$ cat config.mk
export PLATFORM = ihp-sg13g2
export DESIGN_NAME = nn_mem_arbiter
export DESIGN_NICKNAME = d
export VERILOG_FILES = /design/src/rtl/nn_mem_pkg.sv /design/src/rtl/nn_mem_rd_pipe.sv /design/src/rtl/nn_mem_arbiter.sv
export SDC_FILE = /design/constraint.sdc
export NUM_CORES = 1
export LEC_CHECK = 0
export BUFFER_PORTS_ARGS = -buffer_cell sg13g2_buf_2
export CAP_MARGIN = 25
export CELL_PAD_IN_SITES_DETAIL_PLACEMENT = 2
export CELL_PAD_IN_SITES_GLOBAL_PLACEMENT = 2
export CORE_MARGIN = 20
export CORE_UTILIZATION = 29
export CTS_BUF_LIST = sg13g2_buf_2
export DETAILED_ROUTE_END_ITERATION = 16
export HOLD_SLACK_MARGIN = 0.02
export PLACE_DENSITY_LB_ADDON = 0.05
export SETUP_SLACK_MARGIN = 0.4
export SLEW_MARGIN = 20
export SYNTH_ARGS = -nofsm -noshare
export SYNTH_HDL_FRONTEND = slang
export SYNTH_SLANG_ARGS = --single-unit
$ cat constraint.sdc
create_clock -name clk_i -period 2.04 [get_ports clk_i]
set_input_delay 0.102 -clock clk_i [delete_from_list [all_inputs] [get_ports clk_i]]
set_output_delay 0.102 -clock clk_i [all_outputs]
set_load 0.05 [all_outputs]
$ cat src/rtl/nn_mem_pkg.sv
// Shared types for the NN memory arbiter: arbiter states, RAM select, beat payload.
// No logic; widths of the beat payload track the default RAM geometry.
// Top-level ADDR_LEN / DATA_LEN must stay equal to NN_ADDR_LEN / NN_DATA_LEN.
package nn_mem_pkg;

    localparam int NN_ADDR_LEN = 5;
    localparam int NN_DATA_LEN = 32;

    typedef enum logic [1:0] {
        ARB_IDLE  = 2'd0,
        ARB_LOCK0 = 2'd1,
        ARB_LOCK1 = 2'd2
    } arb_state_t;

    typedef enum logic {
        SEL_NETWORK = 1'b0,
        SEL_TRAINER = 1'b1
    } mem_sel_t;

    typedef struct packed {
        logic                   we;
        mem_sel_t               sel;
        logic                   last;
        logic [NN_ADDR_LEN-1:0] addr;
        logic [NN_DATA_LEN-1:0] wdata;
    } mem_beat_t;

    function automatic arb_state_t lock_state(input logic owner);
        return owner ? ARB_LOCK1 : ARB_LOCK0;
    endfunction

endpackage

$ cat src/rtl/nn_mem_rd_pipe.sv
// Read-return pipeline: tracks {valid, owner, sel} of issued reads for two cycles and muxes RAM data.
// Latency: read issued (accepted) in N -> rvalid/rdata in N+2. rdata holds between returns.
// Backpressure: none; requesters must always sink a returned word.
// Ports: issue/owner/sel of the accepted read, both RAM data outputs, per-requester rvalid and rdata.
module nn_mem_rd_pipe
    import nn_mem_pkg::*;
#(
    parameter int DATA_LEN = NN_DATA_LEN
) (
    input  logic                clk_i,
    input  logic                reset_i,
    input  logic                issue_i,
    input  logic                owner_i,
    input  mem_sel_t            sel_i,
    input  logic [DATA_LEN-1:0] network_rd_data_i,
    input  logic [DATA_LEN-1:0] trainer_rd_data_i,
    output logic [1:0]          rvalid_o,
    output logic [DATA_LEN-1:0] rdata_o
);

    typedef struct packed {
        logic     vld;
        logic     owner;
        mem_sel_t sel;
    } rd_tag_t;

    rd_tag_t             s1_q;
    rd_tag_t             s2_q;
    logic [DATA_LEN-1:0] rdata_q;
    logic [DATA_LEN-1:0] rdata_mux;

    // RAM output is valid in the cycle after ena, i.e. while the tag sits in stage 2,
    // so the live RAM word is forwarded and only captured for the hold behaviour.
    assign rdata_mux = (s2_q.sel == SEL_TRAINER) ? trainer_rd_data_i : network_rd_data_i;
    assign rdata_o   = s2_q.vld ? rdata_mux : rdata_q;
    assign rvalid_o  = {s2_q.vld & s2_q.owner, s2_q.vld & ~s2_q.owner};

    always_ff @(posedge clk_i or posedge reset_i) begin
        if (reset_i) begin
            s1_q    <= '0;
            s2_q    <= '0;
            rdata_q <= '0;
        end else begin
            s1_q <= '{vld: issue_i, owner: owner_i, sel: sel_i};
            s2_q <= s1_q;
            if (s2_q.vld) begin
                rdata_q <= rdata_mux;
            end
        end
    end

endmodule

$ cat src/rtl/nn_mem_arbiter.sv
// Two-requester (0 = forward, 1 = backprop) arbiter for the network/trainer RAM port bus.
// Latency: gnt combinational; RAM ports driven the cycle after accept; read data 2 cycles after accept.
// Backpressure: requester holds req+payload until gnt; the loser (or non-owner during a burst) stalls.
// Ports: req/we/sel/last/addr/wdata per requester in, gnt/rvalid/rdata/lock_err out,
//        shared RAM bus out (network_ena, trainer_ena, wr_ena, addr, wr_data), RAM read data in.
module nn_mem_arbiter
    import nn_mem_pkg::*;
#(
    parameter int ADDR_LEN     = NN_ADDR_LEN,
    parameter int DATA_LEN     = NN_DATA_LEN,
    parameter int LOCK_TIMEOUT = 16
) (
    input  logic                  clk_i,
    input  logic                  reset_i,
    input  logic [1:0]            req_i,
    input  logic [1:0]            we_i,
    input  logic [1:0]            sel_i,
    input  logic [1:0]            last_i,
    input  logic [2*ADDR_LEN-1:0] addr_i,
    input  logic [2*DATA_LEN-1:0] wdata_i,
    output logic [1:0]            gnt_o,
    output logic [1:0]            rvalid_o,
    output logic [DATA_LEN-1:0]   rdata_o,
    output logic                  lock_err_o,
    output logic                  network_ena_o,
    output logic                  trainer_ena_o,
    output logic                  wr_ena_o,
    output logic [ADDR_LEN-1:0]   addr_o,
    output logic [DATA_LEN-1:0]   wr_data_o,
    input  logic [DATA_LEN-1:0]   network_rd_data_i,
    input  logic [DATA_LEN-1:0]   trainer_rd_data_i
);

    localparam int                CNT_W   = $clog2(LOCK_TIMEOUT + 1);
    localparam logic [CNT_W-1:0]  CNT_MAX = CNT_W'(LOCK_TIMEOUT);

    arb_state_t       state_q, state_d;
    logic             last_owner_q, last_owner_d;
    logic [CNT_W-1:0] idle_cnt_q, idle_cnt_d;
    logic             lock_err_d;
    logic [1:0]       gnt;
    logic             accept;
    logic             winner;
    mem_beat_t        beat0, beat1, beat_win;

    assign beat0 = '{we: we_i[0], sel: mem_sel_t'(sel_i[0]), last: last_i[0],
                     addr: addr_i[0 +: ADDR_LEN], wdata: wdata_i[0 +: DATA_LEN]};
    assign beat1 = '{we: we_i[1], sel: mem_sel_t'(sel_i[1]), last: last_i[1],
                     addr: addr_i[ADDR_LEN +: ADDR_LEN], wdata: wdata_i[DATA_LEN +: DATA_LEN]};

    always_comb begin
        gnt          = '0;
        state_d      = state_q;
        last_owner_d = last_owner_q;
        idle_cnt_d   = idle_cnt_q;
        lock_err_d   = 1'b0;

        case (state_q)
            ARB_IDLE: begin
                if (&req_i) gnt[~last_owner_q] = 1'b1;
                else        gnt = req_i;
            end
            ARB_LOCK0: gnt[0] = req_i[0];
            ARB_LOCK1: gnt[1] = req_i[1];
            default:   gnt = '0;
        endcase

        accept   = |gnt;
        winner   = gnt[1];
        beat_win = winner ? beat1 : beat0;

        if (accept) begin
            last_owner_d = winner;
            idle_cnt_d   = '0;
            state_d      = beat_win.last ? ARB_IDLE : lock_state(winner);
        end else if (state_q != ARB_IDLE) begin
            // No accept while locked means the owner is idle this cycle. An owner that
            // re-requests in the timeout cycle is accepted above, so no error then.
            if (idle_cnt_q == CNT_MAX) begin
                state_d    = ARB_IDLE;
                idle_cnt_d = '0;
                lock_err_d = 1'b1;
            end else begin
                idle_cnt_d = idle_cnt_q + 1'b1;
            end
        end
    end

    assign gnt_o = gnt;

    always_ff @(posedge clk_i or posedge reset_i) begin
        if (reset_i) begin
            state_q       <= ARB_IDLE;
            last_owner_q  <= 1'b1;
            idle_cnt_q    <= '0;
            lock_err_o    <= 1'b0;
            network_ena_o <= 1'b0;
            trainer_ena_o <= 1'b0;
            wr_ena_o      <= 1'b0;
            addr_o        <= '0;
            wr_data_o     <= '0;
        end else begin
            state_q       <= state_d;
            last_owner_q  <= last_owner_d;
            idle_cnt_q    <= idle_cnt_d;
            lock_err_o    <= lock_err_d;
            network_ena_o <= accept & (beat_win.sel == SEL_NETWORK);
            trainer_ena_o <= accept & (beat_win.sel == SEL_TRAINER);
            wr_ena_o      <= accept & beat_win.we;
            if (accept) begin
                addr_o    <= beat_win.addr;
                wr_data_o <= beat_win.wdata;
            end
        end
    end

    nn_mem_rd_pipe #(
        .DATA_LEN(DATA_LEN)
    ) u_rd_pipe (
        .clk_i             (clk_i),
        .reset_i           (reset_i),
        .issue_i           (accept & ~beat_win.we),
        .owner_i           (winner),
        .sel_i             (beat_win.sel),
        .network_rd_data_i (network_rd_data_i),
        .trainer_rd_data_i (trainer_rd_data_i),
        .rvalid_o          (rvalid_o),
        .rdata_o           (rdata_o)
    );

endmodule

==> results of run 1 <==
[cell usage in the layout, fill, tap and decap left out, drive strengths merged]
master,n
a21oi,70
a22oi,37
and2,3
buf,294
dfrbpq,87
dlygate4sd3,132
inv,49
mux2,2
nand2,5
nand2b,2
nand3,3
nand3b,1
nand4,2
nor2,41
nor2b,35
nor3,3
nor4,1
o21ai,39
or2,1
xor2,3
[timing repair]
action,4_1_cts,5_1_grt
endpoints found under the setup margin,0,27
hold endpoints to repair,69,20
resized for setup,0,9
hold buffers,111,21
setup buffers,0,1
[per-layer routing]
| layer | vias to the layer above | share of wire | GRT usage |
|---|---|---|---|
| Metal2 | 2078 | 0.58 | 0.235 |
| Metal3 | 52 | 0.40 | 0.126 |
| Metal1 | 2235 | - | - |
| Metal5 | - | 0 | 0 |
| Metal4 | 0 | 0.023 | 0.00475 |
[worst paths after layout]
kind,cells after the start,to,from,slack (ns)
worst max register to register,7,wr_data_o[20]$_DFFE_PP0P_,state_q[0]$_DFFE_PP0P_,0.50
max in group asynchronous,6,idle_cnt_q[1]$_DFFE_PP0P_,reset_i,1.00
worst min register to register,0,u_rd_pipe.s2_q[2]$_DFF_PP0_,u_rd_pipe.s1_q[2]$_DFF_PP0_,0.20
worst max-delay path,7,wr_data_o[20]$_DFFE_PP0P_,state_q[0]$_DFFE_PP0P_,0.50
min in group asynchronous,3,addr_o[1]$_DFFE_PP0P_,reset_i,0.39
worst min-delay path,3,u_rd_pipe.rdata_q[0]$_DFF_PP0_,trainer_rd_data_i[0],0.03
[registers in the layout (all words and copies together), names as in the netlist]
name and cells:
u_rd_pipe.rdata_q 32, state_q 2, wr_ena_o 1, u_rd_pipe.s2_q 3, wr_data_o 32, u_rd_pipe.s1_q 3, addr_o 5, last_owner_q 1
idle_cnt_q 5, network_ena_o 1, lock_err_o 1, trainer_ena_o 1
[power groups by stage]
stage,registers (W),clock network (W),logic [W]
after CTS,0.00345,0.000580,0.00309
after detailed placement,0.00350,0,0.00283
after floorplan,0.00401,0,0.00131
final,0.00346,0.000557,0.00316
after global routing,0.00350,0.000655,0.00338
after global placement,0.00348,0,0.00277
[cells by family after synthesis]
| group | after synthesis | synth area share |
|---|---|---|
| AO/OA/AOI/OAI | 146 | 0.200 |
| flip-flops | 87 | 0.609 |
| XOR/XNOR | 3 | 0.00623 |
| AND/OR/NAND/NOR | 97 | 0.116 |
| buffers and inverters | 68 | 0.0641 |
| multiplexers | 2 | 0.00519 |
[critical path, cell delays in order, from the launching register on]
cell and delay (ns):
dfrbpq_1 0.23, nand2b_1 0.16, a21oi_2 0.14, buf_2 0.16, buf_1 0.20, a22oi_1 0.11, dlygate4sd3_1 0.40, o21ai_1 0.04
[cell type report]
cell class | instances | area (µm²) | share of cell area
repair buffers | 409 | 4590 | 0.397
inverters | 40 | 220 | 0.0190
clock inverters | 9 | 49.0 | 0.00423
clock buffers | 17 | 154 | 0.0133
multi-input cells | 248 | 2290 | 0.198
flip-flops and latches | 87 | 4260 | 0.368
[through the flow]
stage / util / hold slack (ns)
final: 0.494 / 0.0345
after global routing: 0.494 / 0.000202
after CTS: 0.478 / 0.0218
after detailed placement: 0.392 / 0.186
after global placement: 0.392 / 0.185
after floorplan: - / 0.183
==> reports/metrics.cfg, run 1 <==
[logic_synthesis]
ys_seq_elements = 87
synth.top_cell.area_share = 0.609
synthCells = 403
yosysMostFrequentCell = dfrbpq_1
synth_fp_nets = 551
synth_cell_types = 23
syn_area_um2 = 7000
ys_seq_area_frac = 0.609
yosysTopAreaCell = dfrbpq_1
synth_warnings = 1
syn_avg_cell_area_um2 = 17.4
synth-main-ff-cell = dfrbpq_1
synth.area.top_cells = dfrbpq_1 (61%), a21oi_1 (8.9%), a22oi_1 (5.7%)
synth_commonest_cells = dfrbpq_1 (87), a21oi_1 (69), nor2_1 (41), inv_1 (40), o21ai_1 (39)

[final_layout]
diodes = 0
fin_nets = 951
nFillCells = 1503
drive_gt1_frac = 0.319
syn_to_final_growth_pct = 65.4
fin_cells = 810
stdcell_area_um2 = 11600

[power_and_ir_drop]
switching_share = 0.380
irDropWorstVdd_uv = 7420
cellPowerDensity_nw_per_um2 = 620
totalPowerFinal_w = 0.00718
power.internal_w = 0.00445
clkPwrFrac = 0.078
p_switching_w = 0.00273
p_leak_nw = 821
pwr-share-seq = 0.482
combinationalPowerShare = 0.440

[clock_tree]
cts_tree = done
clkLatencyLatePin_ns = 0.34
clock-sinks = 87
clk_path_buf_depth = 2
cts_buffers = 17
htreeDepth = 4
clk_pin_slew_ns = 0.07
cts-root-buf = buf_2

[drt]
routedWlPerCell_um = 32.1
drt_wl_total_um = 26000
ant_nets = 0
drcViolationCount = 0
drt-pass1-iter-count = 4
via_count = 4365
wl_metal3_um = 10300
routed-wl-metal4_um = 605
via_per_inst = 5.39
initialDrtViolationCount = 235
wl_metal2_um = 15100

[worst_setup_path]
worstPathArrival_ns = 1.76
cp-start-kind = register
end_kind = register
worstPathRequired_ns = 2.26
crit_type = reg -> reg
cp_max_fo = 8

[grt]
grt_use_total = 0.0880
grt_pass1_vias = 4720
grt_pass1_wl_um = 37300
gr-total-overflow = 0
grt_max_degree = 17
antenna_found_initial = 0

[timing]
tns_ns = 0
slew_viol_final = 0
max_slew.worst_pin.slew_ns = 0.251
layout_setup_ws_ns = 0.498
fin_skew_ns = 0.00987
slew_headroom = 0.900
setup_viol = 0
rsz0062_at_grt = yes
drv_fanout = 1
min_period_ns = 1.54
post-route-period-util = 0.756
max_freq_mhz = 649
hold_violations = 0

[die]
placementRows = 40
die_h_um = 195
nWellTaps = 0
pin_count = 225
die_area_um2 = 38200
fp.dieW_um = 195
start_util = 0.298
coreArea_um2 = 23400

[placement]
place_hpwl_um = 18200
place.gp.congestion = 0.625
dp_slack_ns = 0.674
placed_cells = 651
io_buffer_count = 224
place_area_um2 = 9190

[status]
violations = fanout limit
outcome = finished with violations

[job]
drv_cap = 0

[min_path]
hold_class = in -> reg

No activity file was read; power rests on OpenSTA's default activity.
==> run 2, diff against run 1 <==
Clock period 2.04 ns to 1.5 ns, I/O delays scaled along.
==> reports/metrics.cfg, run 2 (synthesized netlist as in run 1, its figures left out) <==
[worst_setup_path]
r2r_end = u_rd_pipe.rdata_q[14]$_DFF_PP0_  ; was wr_data_o[20]$_DFFE_PP0P_
cp_max_fo = 8  ; unchanged
end_kind = register  ; unchanged
crit_type = reg -> reg  ; unchanged
crit_top_cell = buf_1
cp_cell_sequence = buf_16 > buf_8 > nor2b_2 > a21oi_2 > a21oi_2 > buf_1 > buf_1 > buf_1 > buf_2 > buf_1 > buf_1  ; was nand2b_1 > a21oi_2 > buf_2 > buf_1 > a22oi_1 > dlygate4sd3_1 > o21ai_1
worst_path_largest_cell_delay_ns = 0.26  ; was 0.40 ns
r2r-start = u_rd_pipe.s2_q[0]$_DFF_PP0_  ; was state_q[0]$_DFFE_PP0P_
worstPathRequired_ns = 1.73  ; was 2.26 ns
critPathSlowestCell = dfrbpq_2  ; was dlygate4sd3_1
crit_buf_inv = 8  ; was 3
cp-start-kind = register  ; unchanged
reg2reg_depth = 11  ; was 7
crit_family = buffers and inverters  ; unchanged
worstPathArrival_ns = 1.52  ; was 1.76 ns
r2r_slack_ns = 0.22  ; was 0.50 ns

[timing]
slew_viol_final = 0  ; unchanged
slew_headroom = 0.894  ; was 0.900
post-route-period-util = 0.857  ; was 0.756
rsz0062_at_grt = yes  ; unchanged
drv_fanout = 1  ; unchanged
min_period_ns = 1.28  ; was 1.54 ns
fin_skew_ns = 0.0125  ; was 0.00987 ns
holdWs_ns = 0.0786  ; was 0.0345 ns
hold_violations = 0  ; unchanged
max_freq_mhz = 778  ; was 649 MHz
tns_ns = 0  ; unchanged
setup_viol = 0  ; unchanged
max_slew.worst_pin.slew_ns = 0.266  ; was 0.251 ns

[grt]
grt_pass1_wl_um = 43800  ; was 37,300 µm
grt_use_total = 0.103  ; was 0.0880
grt_max_degree = 17  ; unchanged
grt_pass1_vias = 5335  ; was 4,720
antenna_found_initial = 0  ; unchanged
gr-total-overflow = 0  ; unchanged

[clock_tree]
cts_buffers = 17  ; unchanged
clkLatencyLatePin_ns = 0.35  ; was 0.34 ns
clk_pin_slew_ns = 0.08  ; was 0.07 ns
cts-root-buf = buf_2  ; unchanged
cts_tree = done  ; unchanged
clock-sinks = 87  ; unchanged
htreeDepth = 4  ; unchanged
clk_path_buf_depth = 2  ; unchanged

[job]
drv_cap = 0  ; unchanged

[status]
outcome = finished with violations  ; unchanged
violations = fanout limit  ; unchanged

[die]
nWellTaps = 0  ; unchanged
pin_count = 225  ; unchanged
placementRows = 40  ; unchanged
start_util = 0.298  ; unchanged
die_h_um = 195  ; unchanged
die_area_um2 = 38200  ; unchanged
coreArea_um2 = 23400  ; unchanged
fp.dieW_um = 195  ; unchanged

[min_path]
holdPathEnd = u_rd_pipe.rdata_q[17]$_DFF_PP0_  ; was u_rd_pipe.rdata_q[0]$_DFF_PP0_
hold_path_depth = 5  ; was 3
hold_class = in -> reg  ; unchanged
min-delay-start = network_rd_data_i[17]  ; was trainer_rd_data_i[0]

[placement]
place.gp.congestion = 0.640  ; was 0.625
io_buffer_count = 224  ; unchanged
place_hpwl_um = 18400  ; was 18,200 µm

[drt]
drt_wl_total_um = 31300  ; was 26,000 µm
drcViolationCount = 0  ; unchanged
via_per_inst = 5.43  ; was 5.39
wl_metal2_um = 18700  ; was 15,100 µm
top_layer = Metal4  ; unchanged
wl_metal3_um = 11900  ; was 10,300 µm
routedWlPerCell_um = 35.4  ; was 32.1 µm
routed-wl-metal4_um = 601  ; was 605 µm
initialDrtViolationCount = 157  ; was 235
drt-pass1-iter-count = 4  ; unchanged
via_count = 4798  ; was 4,365
ant_nets = 0  ; unchanged

[final_layout]
diodes = 0  ; unchanged
syn_to_final_growth_pct = 91.0  ; was 65.4%
reg_top3 = u_rd_pipe.rdata_q (32), wr_data_o (32)  ; unchanged
drive_gt1_frac = 0.447  ; was 0.319
fin_nets = 1025  ; was 951
final_cell_mix = buf_2 (235), dlygate4sd3_1 (118), buf_1 (84), dfrbpq_1 (83), a21oi_2 (61)  ; was buf_2 (253), dlygate4sd3_1 (132), dfrbpq_1 (86), a21oi_1 (68), inv_1 (48)
final_common_cell = buf_2  ; unchanged

[power_and_ir_drop]
cellPowerDensity_nw_per_um2 = 861  ; was 620 nW/µm²
irDropWorstVdd_uv = 15900  ; was 7420 µV
p_leak_nw = 755  ; was 821 nW

## run 2: changes by cell type in the layout (fill, tap and decap cells not counted), moves of 18 or more
cell and change:
a21oi_1 -59, nor2b_2 +27, nor2b_1 -27, a21oi_2 +59, buf_8 +47, buf_2 -18
buf_1 +43
## run 2: what timing repair did
item | CTS | global route
endpoints found under the hold margin | 65 | 4
setup buffers | 64 | 21
gates cloned | 0 | 0
resized for setup | 145 | 69
pin swaps | 23 | 15
hold buffers | 114 | 4
endpoints found under the setup margin | 69 | 79
## run 2: cell type report
cell class | count | area, µm²
Fill cell | 1382 | 10100
Clock buffer | 17 | 154
Sequential cell | 87 | 4270
Timing Repair Buffer | 483 | 5950
Multi-Input combinational cell | 248 | 2720
Inverter | 40 | 220
Clock inverter | 9 | 49.0
## run 2: worst reg2reg max path, delay by kind of cell (launching register included)
family | cells | stage delay, ns
AND/OR/NAND/NOR | 1 | 0.07
buffers and inverters | 8 | 0.68
flip-flops | 1 | 0.26
AO/OA/AOI/OAI | 2 | 0.16
## run 2: worst max-delay path by stage
stage | startpoint | endpoint | slack [ns] | cells past startpoint
floorplan | reset_i | addr_o[0]$_DFFE_PP0P_ | 0.46 | 1
global placement | state_q[0]$_DFFE_PP0P_ | wr_data_o[21]$_DFFE_PP0P_ | 0.38 | 6
detailed placement | state_q[0]$_DFFE_PP0P_ | addr_o[1]$_DFFE_PP0P_ | 0.28 | 6
CTS | u_rd_pipe.s2_q[0]$_DFF_PP0_ | rdata_o[7] | 0.29 | 6
global route | u_rd_pipe.s2_q[0]$_DFF_PP0_ | u_rd_pipe.rdata_q[10]$_DFF_PP0_ | 0.15 | 11
finish | u_rd_pipe.s2_q[0]$_DFF_PP0_ | u_rd_pipe.rdata_q[14]$_DFF_PP0_ | 0.22 | 11
## run 2: power by group
part	internal, W	switching (W)
clock network	0.000240	0.000541
registers	0.00442	0.000323
logic	0.00251	0.00348
## run 2: metrics by stage
stage	instance area, µm²	total power (W)	setup WS, ns	cells	util
finish	13400	0.0115	0.215	884	0.570
global route	13400	0.0120	0.146	884	0.570
CTS	12800	0.0108	0.286	859	0.544
detailed placement	9430	0.00877	0.277	655	0.402
global placement	9430	0.00868	0.378	655	0.402
floorplan	7170	0.00737	0.459	403	-
## run 2: per-layer routing
metal / vias to the layer above / global-route usage
Metal5: - / 0
Metal4: 0 / 0.00325
Metal3: 53 / 0.141
Metal2: 2354 / 0.286
Metal1: 2391 / -
==> run 3, diff against run 2 <==
Settings changed: ABC_AREA set to 1, CORE_MARGIN 20 to 30, SLEW_MARGIN 20 to not set.
==> reports/metrics.cfg, run 3 <==
[status]
outcome = finished with violations  ; unchanged
violations = fanout limit  ; unchanged

[worst_setup_path]
crit_type = reg -> out  ; was reg -> reg
end_kind = primary output  ; was register
cp-start-kind = register  ; unchanged
r2r_end = u_rd_pipe.rdata_q[14]$_DFF_PP0_  ; unchanged
worstPathRequired_ns = 1.42  ; was 1.73 ns
cp_max_fo = 8  ; unchanged
reg2reg_depth = 12  ; was 11
worstPathArrival_ns = 1.26  ; was 1.52 ns
r2r_slack_ns = 0.22  ; about the same
critPathSlowestCell = dfrbpq_2  ; unchanged
worst_path_largest_cell_delay_ns = 0.22  ; was 0.26 ns
crit_top_cell = buf_8  ; was buf_1
cp_cell_sequence = inv_4 > buf_8 > buf_4 > a21oi_1 > a22oi_1 > buf_8  ; was buf_16 > buf_8 > nor2b_2 > a21oi_2 > a21oi_2 > buf_1 > buf_1 > buf_1 > buf_2 > buf_1 > buf_1
r2r-start = u_rd_pipe.s2_q[2]$_DFF_PP0_  ; was u_rd_pipe.s2_q[0]$_DFF_PP0_

[final_layout]
reg_top3 = u_rd_pipe.rdata_q (32), wr_data_o (32)  ; unchanged
final_common_cell = buf_2  ; unchanged
diodes = 0  ; unchanged
fin_nets = 1096  ; was 1,025
fin_util = 0.533  ; was 0.570
drive_gt1_frac = 0.350  ; was 0.447
syn_to_final_growth_pct = 81.1  ; was 91.0%
nFillCells = 1566  ; was 1,382
final_cell_mix = buf_2 (225), dlygate4sd3_1 (119), buf_1 (109), nand2_1 (105), dfrbpq_1 (82)  ; was buf_2 (235), dlygate4sd3_1 (118), buf_1 (84), dfrbpq_1 (83), a21oi_2 (61)

[timing]
setup_viol = 0  ; unchanged
fin_skew_ns = 0.0161  ; was 0.0125 ns
drv_fanout = 1  ; unchanged
max_freq_mhz = 750  ; was 778 MHz
min_period_ns = 1.33  ; was 1.28 ns
tns_ns = 0  ; unchanged
slew_viol_final = 0  ; unchanged
hold_violations = 0  ; unchanged
max_slew.worst_pin.slew_ns = 0.283  ; was 0.266 ns
rsz0062_at_grt = yes  ; unchanged
post-route-period-util = 0.889  ; was 0.857
slew_headroom = 0.887  ; was 0.894

[die]
die_h_um = 220  ; was 195 µm
placementRows = 42  ; was 40
pin_count = 225  ; unchanged
start_util = 0.294  ; was 0.298
die_area_um2 = 48600  ; was 38,200 µm²
coreArea_um2 = 25400  ; was 23,400 µm²
nWellTaps = 0  ; unchanged
fp.dieW_um = 220  ; was 195 µm

[clock_tree]
clock-sinks = 87  ; unchanged
cts-root-buf = buf_2  ; unchanged
clkLatencyLatePin_ns = 0.37  ; was 0.35 ns
cts_tree = done  ; unchanged
clk_pin_slew_ns = 0.07  ; was 0.08 ns
clk_path_buf_depth = 2  ; unchanged
cts_buffers = 17  ; unchanged
htreeDepth = 4  ; unchanged

[logic_synthesis]
ys_seq_area_frac = 0.571  ; was 0.609
synth-main-ff-cell = dfrbpq_1  ; unchanged
syn_avg_cell_area_um2 = 16.2  ; was 17.4 µm²
synth_fp_nets = 609  ; was 551
yosysTopAreaCell = dfrbpq_1  ; unchanged
synth.top_cell.area_share = 0.571  ; was 0.609
yosysMostFrequentCell = nand2_1  ; was dfrbpq_1
synth_cell_types = 22  ; was 23
ys_seq_elements = 87  ; unchanged
synth_warnings = 1  ; unchanged
synth_commonest_cells = nand2_1 (120), dfrbpq_1 (87), nand3_1 (77), inv_1 (39), a21oi_1 (36)  ; was dfrbpq_1 (87), a21oi_1 (69), nor2_1 (41), inv_1 (40), o21ai_1 (39)
synth.area.top_cells = dfrbpq_1 (57%), nand2_1 (12%), nand3_1 (9.4%)  ; was dfrbpq_1 (61%), a21oi_1 (8.9%), a22oi_1 (5.7%)
synthCells = 461  ; was 403
syn_area_um2 = 7470  ; was 7000 µm²

[grt]
grt_max_degree = 17  ; unchanged
grt_pass1_wl_um = 48400  ; was 43,800 µm
antenna_found_initial = 0  ; unchanged
gr-total-overflow = 0  ; unchanged
grt_pass1_vias = 5723  ; was 5,335
grt_use_total = 0.0916  ; was 0.103

[drt]
drt_wl_total_um = 36500  ; was 31,300 µm
drcViolationCount = 0  ; unchanged
wl_metal2_um = 21300  ; was 18,700 µm
routed-wl-metal4_um = 1220  ; was 601 µm
drt-pass1-iter-count = 4  ; unchanged
wl_metal3_um = 14000  ; was 11,900 µm
routedWlPerCell_um = 38.2  ; was 35.4 µm
ant_nets = 0  ; unchanged
via_per_inst = 5.59  ; was 5.43
via_count = 5334  ; was 4,798
initialDrtViolationCount = 251  ; was 157

[min_path]
hold_path_depth = 4  ; was 5
min-delay-start = network_rd_data_i[5]  ; was network_rd_data_i[17]
hold_class = in -> reg  ; unchanged
holdPathEnd = u_rd_pipe.rdata_q[5]$_DFF_PP0_  ; was u_rd_pipe.rdata_q[17]$_DFF_PP0_

[power_and_ir_drop]
p_leak_nw = 859  ; was 755 nW
cellPowerDensity_nw_per_um2 = 844  ; was 861 nW/µm²
irDropWorstVdd_uv = 19300  ; was 15,900 µV

[placement]
place.gp.congestion = 0.576  ; was 0.640
io_buffer_count = 224  ; unchanged
place_hpwl_um = 22400  ; was 18,400 µm

[job]
drv_cap = 0  ; unchanged

[run 3: cell count changes in the layout (fill, tap and decap cells not counted), moves of 21 or more]
| cell | delta |
|---|---|
| nand2_2 | +21 |
| nand2_1 | +101 |
| buf_1 | +25 |
| nand3_1 | +74 |
| nor2_1 | -30 |
| nor2b_2 | -28 |
| a21oi_1 | +21 |
| o21ai_1 | -36 |
| a21oi_2 | -55 |
[run 3: worst max-delay path by stage]
stage          depth (start not counted)  slack, ns                        start                              end
2_1_floorplan                          4       0.39  u_rd_pipe.s2_q[0]$_DFF_PP0_  u_rd_pipe.rdata_q[31]$_DFF_PP0_
6_report                               6       0.17  u_rd_pipe.s2_q[2]$_DFF_PP0_                       rdata_o[0]
4_1_cts                                4       0.25  u_rd_pipe.s2_q[0]$_DFF_PP0_                      rdata_o[27]
3_5_place_dp                           7       0.28       state_q[1]$_DFFE_PP0P_         wr_data_o[8]$_DFFE_PP0P_
3_3_place_gp                           7       0.34       state_q[1]$_DFFE_PP0P_         wr_data_o[6]$_DFFE_PP0P_
5_1_grt                                5       0.05  u_rd_pipe.s2_q[0]$_DFF_PP0_                       rdata_o[0]
[run 3: what timing repair did]
| action | in CTS | in global routing |
|---|---|---|
| gates cloned | 0 | 0 |
| setup buffers | 69 | 26 |
| gates resized for setup | 131 | 52 |
| hold buffers | 118 | 1 |
| pin swaps | 33 | 31 |
| setup endpoints to repair | 61 | 83 |
| endpoints found under the hold margin | 74 | 1 |
[run 3: stage by stage]
step	std cells	instance area (µm²)	power, W	hold slack (ns)	worst slack [ns]
2_1_floorplan	461	7520	0.00729	0.156	0.393
3_3_place_gp	715	9580	0.00852	0.185	0.344
3_5_place_dp	715	9580	0.00859	0.185	0.277
4_1_cts	928	13000	0.0107	0.0279	0.250
5_1_grt	955	13500	0.0119	0.0172	0.0472
6_report	955	13500	0.0114	0.0581	0.166
[run 3: logic make-up (layout without fill, tap and decap cells)]
logic type	count (synthesis)	after routing	share of synthesized area
xor+xnor	1	1	0.00194
buf+inv	77	571	0.0894
compound gates	71	71	0.0939
simple gates	225	225	0.244
flops	87	87	0.571
[run 3: final cells by class]
class / count / area, µm² / area share
clock buffer: 17 / 154 / 0.0114
clock inverter: 9 / 49.0 / 0.00362
inverter: 45 / 301 / 0.0223
multi-input combinational: 297 / 2630 / 0.194
sequential: 87 / 4270 / 0.316
timing repair buffer: 500 / 6120 / 0.453
[run 3: power by group]
group	internal, W	switching (W)	total, W
sequential	0.00435	0.000295	0.00464
combinational	0.00250	0.00348	0.00598
clock	0.000240	0.000551	0.000792
[run 3: critical path, delay by kind of cell (launching register included)]
family	cells	cell delay, ns
buffers and inverters	4	0.38
flip-flops	1	0.22
AO/OA/AOI/OAI	2	0.31
[run 3: layer usage]
metal | vias to the layer above | track usage | share of wire
Metal1 | 2568 | - | -
Metal2 | 2644 | 0.247 | 0.58
Metal3 | 120 | 0.128 | 0.38
Metal4 | 2 | 0.00494 | 0.033
Metal5 | - | 0 | 0
